`src/rtl/mp_arb_pkg.sv`:
```
// mp_arb_pkg
// Purpose: shared types and constants for the frame SRAM arbiter.
//   req_idx_e : requester index (display, motion-predict, background learner)
//   state_e   : arbiter FSM states
//   tag_t     : read-return tag {valid, owner}
//   owner_onehot(): converts a requester index into a one-hot vector
package mp_arb_pkg;

    localparam int ADDR_W_DEF = 20;
    localparam int DATA_W_DEF = 16;

    typedef enum logic [1:0] {
        REQ_DISP = 2'd0,
        REQ_MP   = 2'd1,
        REQ_BG   = 2'd2
    } req_idx_e;

    typedef enum logic [1:0] {
        S_RUN   = 2'd0,
        S_DRAIN = 2'd1,
        S_HALT  = 2'd2
    } state_e;

    typedef struct packed {
        logic       valid;
        logic [1:0] owner;
    } tag_t;

    function automatic logic [2:0] owner_onehot(input logic [1:0] owner);
        return 3'b001 << owner;
    endfunction

endpackage

```
`src/rtl/mp_rd_tag_pipe.sv`:
```
// mp_rd_tag_pipe
// Purpose: shift register of read tags that follows each memory command
//   through the SRAM latency so read data can be routed to its owner.
// Ports:
//   i_clk, i_rst_n : clock, async active-low reset (clears all tags)
//   i_tag          : tag entered every cycle (valid=0 for writes / idle)
//   o_head         : oldest stage, aligned with i_mem_rdata
//   o_empty        : no valid tag anywhere in the pipe
module mp_rd_tag_pipe
    import mp_arb_pkg::*;
#(
    parameter int DEPTH = 3
) (
    input  logic i_clk,
    input  logic i_rst_n,
    input  tag_t i_tag,
    output tag_t o_head,
    output logic o_empty
);

    tag_t pipe_q [DEPTH];
    tag_t pipe_d [DEPTH];

    always_comb begin
        pipe_d[0] = i_tag;
        for (int i = 1; i < DEPTH; i++) begin
            pipe_d[i] = pipe_q[i-1];
        end
    end

    always_ff @(posedge i_clk or negedge i_rst_n) begin
        if (!i_rst_n) begin
            for (int i = 0; i < DEPTH; i++) begin
                pipe_q[i] <= '0;
            end
        end else begin
            for (int i = 0; i < DEPTH; i++) begin
                pipe_q[i] <= pipe_d[i];
            end
        end
    end

    always_comb begin
        o_empty = 1'b1;
        for (int i = 0; i < DEPTH; i++) begin
            if (pipe_q[i].valid) begin
                o_empty = 1'b0;
            end
        end
    end

    assign o_head = pipe_q[DEPTH-1];

endmodule

```
`src/rtl/mp_frame_mem_arbiter.sv`:
```
// mp_frame_mem_arbiter
// Purpose: shares one single-port frame SRAM between display scan-out
//   (REQ0, priority), motion-predict fetch (REQ1) and background learner
//   (REQ2). One command per cycle, read data routed back in issue order,
//   display starvation guard, drain/halt mode for safe frame switching.
// Ports:
//   i_clk, i_rst_n        : clock, async active-low reset
//   i_req/i_we/i_addr/i_wdata : per-requester request, write enable, address, data
//   o_gnt                 : one-hot combinational accept
//   o_rvalid/o_rdata      : registered read return (one-hot owner, shared data)
//   i_drain/o_drained     : stop granting and flush reads / halted indication
//   o_mem_en/we/addr/wdata: registered SRAM command
//   i_mem_rdata           : SRAM read data, RD_LAT cycles after command
// Optional feature: define ARB_STATS_EN to add o_stat_gnt0/1/2 (grant counts)
//   and o_stat_hog (cycles the starvation guard forced a low grant).
module mp_frame_mem_arbiter
    import mp_arb_pkg::*;
#(
    parameter int ADDR_W  = ADDR_W_DEF,
    parameter int DATA_W  = DATA_W_DEF,
    parameter int RD_LAT  = 2,
    parameter int MAX_HOG = 4
) (
    input  logic                   i_clk,
    input  logic                   i_rst_n,
    input  logic [2:0]             i_req,
    input  logic [2:0]             i_we,
    input  logic [2:0][ADDR_W-1:0] i_addr,
    input  logic [2:0][DATA_W-1:0] i_wdata,
    output logic [2:0]             o_gnt,
    output logic [2:0]             o_rvalid,
    output logic [DATA_W-1:0]      o_rdata,
    input  logic                   i_drain,
    output logic                   o_drained,
    output logic                   o_mem_en,
    output logic                   o_mem_we,
    output logic [ADDR_W-1:0]      o_mem_addr,
    output logic [DATA_W-1:0]      o_mem_wdata,
    input  logic [DATA_W-1:0]      i_mem_rdata
`ifdef ARB_STATS_EN
    ,
    output logic [31:0]            o_stat_gnt0,
    output logic [31:0]            o_stat_gnt1,
    output logic [31:0]            o_stat_gnt2,
    output logic [15:0]            o_stat_hog
`endif
);

    localparam int              HOG_W   = $clog2(MAX_HOG + 1);
    localparam logic [HOG_W-1:0] HOG_MAX = HOG_W'(MAX_HOG);

    state_e             state_q, state_d;
    req_idx_e           rr_ptr_q, rr_ptr_d;
    logic [HOG_W-1:0]   hog_q, hog_d;
    logic               mem_en_q, mem_en_d;
    logic               mem_we_q, mem_we_d;
    logic [ADDR_W-1:0]  mem_addr_q, mem_addr_d;
    logic [DATA_W-1:0]  mem_wdata_q, mem_wdata_d;
    logic [2:0]         rvalid_q, rvalid_d;
    logic [DATA_W-1:0]  rdata_q, rdata_d;

    logic [2:0]         gnt;
    logic [1:0]         gnt_idx;
    logic               low_req;
    logic               grant_ok;
    tag_t               tag_in;
    tag_t               tag_head;
    logic               tag_empty;

    assign low_req = i_req[1] | i_req[2];
    // Reset and any non-RUN state (or a drain request this very cycle) block grants.
    assign grant_ok = i_rst_n && (state_q == S_RUN) && !i_drain;

    // Arbitration, starvation guard and FSM next state
    always_comb begin
        gnt      = 3'b000;
        rr_ptr_d = rr_ptr_q;
        hog_d    = hog_q;
        state_d  = state_q;

        if (grant_ok) begin
            // Display wins unless it has hogged MAX_HOG slots while a low requester waits.
            if (i_req[0] && (hog_q != HOG_MAX || !low_req)) begin
                gnt = 3'b001;
            end else if (i_req[1] && i_req[2]) begin
                gnt = (rr_ptr_q == REQ_BG) ? 3'b100 : 3'b010;
            end else if (i_req[1]) begin
                gnt = 3'b010;
            end else if (i_req[2]) begin
                gnt = 3'b100;
            end
        end

        if (gnt[1]) begin
            rr_ptr_d = REQ_BG;
        end else if (gnt[2]) begin
            rr_ptr_d = REQ_MP;
        end

        if (gnt[1] || gnt[2] || !low_req) begin
            hog_d = '0;
        end else if (gnt[0] && hog_q != HOG_MAX) begin
            hog_d = hog_q + 1'b1;
        end

        case (state_q)
            S_RUN:   if (i_drain) state_d = S_DRAIN;
            S_DRAIN: begin
                if (!i_drain) begin
                    state_d = S_RUN;
                end else if (tag_empty) begin
                    state_d = S_HALT;
                end
            end
            S_HALT:  if (!i_drain) state_d = S_RUN;
            default: state_d = S_RUN;
        endcase
    end

    // Command formation; address/data hold when idle so only the strobe toggles.
    always_comb begin
        gnt_idx     = gnt[2] ? 2'd2 : (gnt[1] ? 2'd1 : 2'd0);
        mem_en_d    = |gnt;
        mem_we_d    = mem_we_q;
        mem_addr_d  = mem_addr_q;
        mem_wdata_d = mem_wdata_q;
        if (|gnt) begin
            mem_we_d    = (gnt_idx != 2'd0) && i_we[gnt_idx];
            mem_addr_d  = i_addr[gnt_idx];
            mem_wdata_d = i_wdata[gnt_idx];
        end
        tag_in.valid = (|gnt) && !mem_we_d;
        tag_in.owner = gnt_idx;
    end

    // Read return: head tag lines up with i_mem_rdata.
    always_comb begin
        rvalid_d = 3'b000;
        rdata_d  = rdata_q;
        if (tag_head.valid) begin
            rvalid_d = owner_onehot(tag_head.owner);
            rdata_d  = i_mem_rdata;
        end
    end

    always_ff @(posedge i_clk or negedge i_rst_n) begin
        if (!i_rst_n) begin
            state_q     <= S_RUN;
            rr_ptr_q    <= REQ_MP;
            hog_q       <= '0;
            mem_en_q    <= 1'b0;
            mem_we_q    <= 1'b0;
            mem_addr_q  <= '0;
            mem_wdata_q <= '0;
            rvalid_q    <= 3'b000;
            rdata_q     <= '0;
        end else begin
            state_q     <= state_d;
            rr_ptr_q    <= rr_ptr_d;
            hog_q       <= hog_d;
            mem_en_q    <= mem_en_d;
            mem_we_q    <= mem_we_d;
            mem_addr_q  <= mem_addr_d;
            mem_wdata_q <= mem_wdata_d;
            rvalid_q    <= rvalid_d;
            rdata_q     <= rdata_d;
        end
    end

    mp_rd_tag_pipe #(
        .DEPTH (RD_LAT + 1)
    ) u_tag_pipe (
        .i_clk   (i_clk),
        .i_rst_n (i_rst_n),
        .i_tag   (tag_in),
        .o_head  (tag_head),
        .o_empty (tag_empty)
    );

`ifdef ARB_STATS_EN
    logic [31:0] stat_gnt0_q, stat_gnt0_d;
    logic [31:0] stat_gnt1_q, stat_gnt1_d;
    logic [31:0] stat_gnt2_q, stat_gnt2_d;
    logic [15:0] stat_hog_q,  stat_hog_d;

    always_comb begin
        stat_gnt0_d = stat_gnt0_q + {31'd0, gnt[0]};
        stat_gnt1_d = stat_gnt1_q + {31'd0, gnt[1]};
        stat_gnt2_d = stat_gnt2_q + {31'd0, gnt[2]};
        stat_hog_d  = stat_hog_q;
        // A low grant while display is requesting can only come from the guard.
        if (i_req[0] && (gnt[1] || gnt[2]) && stat_hog_q != 16'hFFFF) begin
            stat_hog_d = stat_hog_q + 16'd1;
        end
        if (state_q != S_HALT && state_d == S_HALT) begin
            stat_gnt0_d = '0;
            stat_gnt1_d = '0;
            stat_gnt2_d = '0;
            stat_hog_d  = '0;
        end
    end

    always_ff @(posedge i_clk or negedge i_rst_n) begin
        if (!i_rst_n) begin
            stat_gnt0_q <= '0;
            stat_gnt1_q <= '0;
            stat_gnt2_q <= '0;
            stat_hog_q  <= '0;
        end else begin
            stat_gnt0_q <= stat_gnt0_d;
            stat_gnt1_q <= stat_gnt1_d;
            stat_gnt2_q <= stat_gnt2_d;
            stat_hog_q  <= stat_hog_d;
        end
    end

    assign o_stat_gnt0 = stat_gnt0_q;
    assign o_stat_gnt1 = stat_gnt1_q;
    assign o_stat_gnt2 = stat_gnt2_q;
    assign o_stat_hog  = stat_hog_q;
`endif

    assign o_gnt       = gnt;
    assign o_rvalid    = rvalid_q;
    assign o_rdata     = rdata_q;
    assign o_drained   = (state_q == S_HALT);
    assign o_mem_en    = mem_en_q;
    assign o_mem_we    = mem_we_q;
    assign o_mem_addr  = mem_addr_q;
    assign o_mem_wdata = mem_wdata_q;

endmodule

```
`config.mk`:
```
export PLATFORM = ihp-sg13g2
export DESIGN_NAME = mp_frame_mem_arbiter
export DESIGN_NICKNAME = d
export VERILOG_FILES = /design/src/rtl/mp_arb_pkg.sv /design/src/rtl/mp_rd_tag_pipe.sv /design/src/rtl/mp_frame_mem_arbiter.sv
export SDC_FILE = /design/constraint.sdc
export NUM_CORES = 1
export LEC_CHECK = 0
export BUFFER_PORTS_ARGS = -buffer_cell sg13g2_buf_2
export CAP_MARGIN = 20
export CORE_ASPECT_RATIO = 2
export CORE_MARGIN = 20
export CORE_UTILIZATION = 44
export CTS_BUF_LIST = sg13g2_buf_16
export DETAILED_ROUTE_END_ITERATION = 10
export PLACE_DENSITY = 0.74
export RECOVER_POWER = 25
export SLEW_MARGIN = 20
export SYNTH_ARGS = -nofsm -noshare
export SYNTH_HDL_FRONTEND = slang
export SYNTH_SLANG_ARGS = --single-unit
```
`constraint.sdc`:
```
create_clock -name i_clk -period 1.3 [get_ports i_clk]
set_clock_uncertainty 0.1 [all_clocks]
set_input_delay 0.195 -clock i_clk [delete_from_list [all_inputs] [get_ports i_clk]]
set_output_delay 0.195 -clock i_clk [all_outputs]
set_load 0.02 [all_outputs]
```
==> flow_metrics.env <==
export IMPL_seq_area_mm2=0.00358
export IMPL_yosys_area_share_simple_pct=8.39
export IMPL_die_x_um=128
export IMPL_path_clk_slew_ns=0.02
export IMPL_multi_input_area_mm2=0.00270
export IMPL_drcViolationCount=0
export IMPL_gp_congestion=0.595
export IMPL_finalSetupViolations=3
export IMPL_syn_to_final_growth_pct=49.6
export IMPL_netlist_instances=392
export IMPL_grt_setup_unrepaired="yes"
export IMPL_cellPowerDensity_mw_per_mm2=840
export IMPL_cts_root_buf="buf_16"
export IMPL_synth_seq_area_share_pct=52.2
export IMPL_fmax_mhz=746
export IMPL_grt_max_degree=17
export IMPL_cp_max_fo=6
export IMPL_drive_above_1_share_pct=47.4
export IMPL_timing_rr_end="u_tag_pipe.pipe_d[5]"
export IMPL_min_period_over_period_pct=103
export IMPL_grt_usage_pct=9.16
export IMPL_reg2reg_from="hog_q[0]"
export IMPL_synth_seq_cells=73
export IMPL_cts_buffer_depth=2
export IMPL_grt_pass1_wl_um=27300
export IMPL_die_h_um=216
export IMPL_clkSinkCount=73
export IMPL_syn_num_nets=525
export IMPL_hpwlAfterDp_um=15300
export IMPL_gr_total_overflow=0
export IMPL_num_antenna_cells=0
export IMPL_hold_path_endpoint="o_rdata[7]"
export IMPL_syn_area_per_cell_um2=17.5
export IMPL_fin_ws_ns=-0.0401
export IMPL_pre_cts_ws_ns=-0.0514
export IMPL_ys_warn_count=1
export IMPL_violations="fanout limit, setup timing"
export IMPL_fin_crit_ns=1.34
export IMPL_drt_wl_total_um=18900
export IMPL_dpl_cell_area_mm2=0.00900
export IMPL_status="complete, but fails checks"
export IMPL_synth_distinct_cells=27
export IMPL_initial_core_util_pct=45.9
export IMPL_drv_fanout=1
export IMPL_vias_per_cell=5.63
export IMPL_crit_arrival_ns=1.05
export IMPL_r2r_setup_slack_ns=0.03
export IMPL_tritoncts="built"
export IMPL_synthXorXnorAreaFrac_pct=0
export IMPL_hp_start="i_mem_rdata[7]"
export IMPL_final_cell_area_mm2=0.0102
export IMPL_insertion_delay_ns=0.22
export IMPL_h_tree_depth=4
export IMPL_min_path_cells=2
export IMPL_reg2reg_depth=9
export IMPL_tap_cells=0
export IMPL_num_fill_cells=723
export IMPL_final_cell_mix="buf_2, o21ai_1, dfrbpq_1, a21oi_2, inv_1"
export IMPL_drtAntennaViolNets=0
export IMPL_synth_compound_area_share_pct=25.2
export IMPL_fin_util_pct=68.6
export IMPL_numPortBuffers=192
export IMPL_relSlewSlack_pct=90.1
export IMPL_finalHoldViolations=0
export IMPL_worstMarginPinSlew_ns=0.248
export IMPL_ir_drop_mv=6.64
export IMPL_crit_required_ns=1.00
export IMPL_p_leak_nw=389
export IMPL_syn_area_mm2=0.00685
export IMPL_io_pins=194
export IMPL_core_mm2=0.0149
export IMPL_post_drt_wl_per_cell_um=28.4
export IMPL_layout_commonest_cell="buf_2"
export IMPL_grt_pass1_vias=3627
export IMPL_cts_buffers=17
export IMPL_end_kind="primary output"
export IMPL_first_pass_iters=4
export IMPL_cap_viol_max_count=0
export IMPL_antenna_found_initial=0
export IMPL_crit_path_start_kind="flop"
export IMPL_dr_total_vias=3747
export IMPL_drt_iter0_markers=247
export IMPL_setup_total_negative_slack_ns=-0.0829
export IMPL_fp_dieArea_mm2=0.0278
export IMPL_synth_mux_area_fraction_pct=5.03
export IMPL_slew_violations=0
export IMPL_synth_comb_area_leader="compound AO/OA/AOI/OAI gates"
export IMPL_crit_type="reg2out"
export IMPL_hold_class="in2reg"
export IMPL_nNetsFinal=794
export IMPL_num_rows=45
## worst max-delay path, cell delays in order, from the launching register on
cell and delay [ns]:
dfrbpq_1 0.19, nand3_1 0.09, nand2_1 0.15, inv_1 0.07
nor4_2 0.18, buf_2 0.15
## cells by family (layout without fill, tap and decap cells)
group,count (synthesis),count (layout)
compound gates,153,153
buf+inv,78,352
flops,73,73
simple gates,69,69
mux,19,19
## state kept, by name, summed over array words and instances (netlist names)
name	flops
hog_q	3
o_mem_we	1
u_tag_pipe.o_head	3
o_rdata	16
o_mem_wdata	16
o_rvalid	3
rr_ptr_q	2
o_mem_addr	20
state_q	2
o_mem_en	1
u_tag_pipe.pipe_d	6
## through the flow
step,hold slack [ns],power (W),std cells
2_1_floorplan,0.0836,0.00500,392
3_3_place_gp,0.0846,0.00587,621
3_5_place_dp,0.0866,0.00592,621
4_1_cts,0.0550,0.00863,654
5_1_grt,0.0330,0.00895,666
6_report,0.0660,0.00861,666
## metal layers
layer / global-route usage, % / vias up / wire length, um
Metal3: 12.4 / 127 / 7430
Metal2: 25.5 / 1688 / 10800
Metal1: - / 1930 / -
Metal4: 0 / 2 / 649
Metal5: 0 / - / 5
## cell usage after synthesis
| library cell | n | area, um2 |
|---|---|---|
| a21o_1 | 2 | 25.4 |
| dfrbpq_1 | 73 | 3580 |
| inv_1 | 49 | 267 |
| buf_2 | 11 | 99.8 |
| or4_1 | 1 | 14.5 |
| o21ai_1 | 73 | 662 |
| nor4_1 | 4 | 43.5 |
| a21oi_1 | 16 | 145 |
| nor2b_1 | 4 | 36.3 |
| and3_1 | 1 | 12.7 |
| nor2_2 | 1 | 10.9 |
| nor2_1 | 40 | 290 |
| nand4_1 | 1 | 10.9 |
| nor3_1 | 5 | 45.4 |
| nand2b_2 | 1 | 14.5 |
| buf_8 | 1 | 23.6 |
| buf_16 | 3 | 136 |
| nand2b_1 | 1 | 9.07 |
| a22oi_1 | 1 | 10.8 |
| or3_1 | 1 | 12.7 |
| nand3_1 | 2 | 18.1 |
| a21oi_2 | 60 | 871 |
| mux2_1 | 19 | 345 |
| buf_1 | 14 | 102 |
| a221oi_1 | 1 | 14.5 |
| nand2_1 | 4 | 29.0 |
| and2_1 | 3 | 27.2 |
## layout make-up
class	instances	area share, %
Multi-Input combinational cell	241	26.3
Sequential cell	73	34.9
Timing Repair Buffer	279	28.2
Clock inverter	7	0.372
Clock buffer	17	7.52
Inverter	49	2.60
## power by group
group | switching (W) | internal [W]
logic | 0.00106 | 0.000869
clock network | 0.000755 | 0.00190
registers | 0.000198 | 0.00383
total | 0.00202 | 0.00659
## repair_timing
action | in CTS | in global routing
hold buffers | 0 | 0
resized for setup | 13 | 29
setup buffers | 10 | 12
pin swaps | 5 | 10
setup endpoints to repair | 25 | 40
## worst max-delay path by stage
stage	from	to	slack (ns)
2_1_floorplan	i_req[2]	o_gnt[2]	0.003
3_3_place_gp	i_req[2]	o_mem_addr[12]	-0.03
3_5_place_dp	i_req[2]	o_mem_addr[10]	-0.05
4_1_cts	state_q[0]	o_gnt[2]	-0.04
5_1_grt	rr_ptr_q[1]	o_gnt[2]	-0.11
6_report	rr_ptr_q[1]	o_gnt[2]	-0.04
No activity file was read; power rests on OpenSTA's default activity.
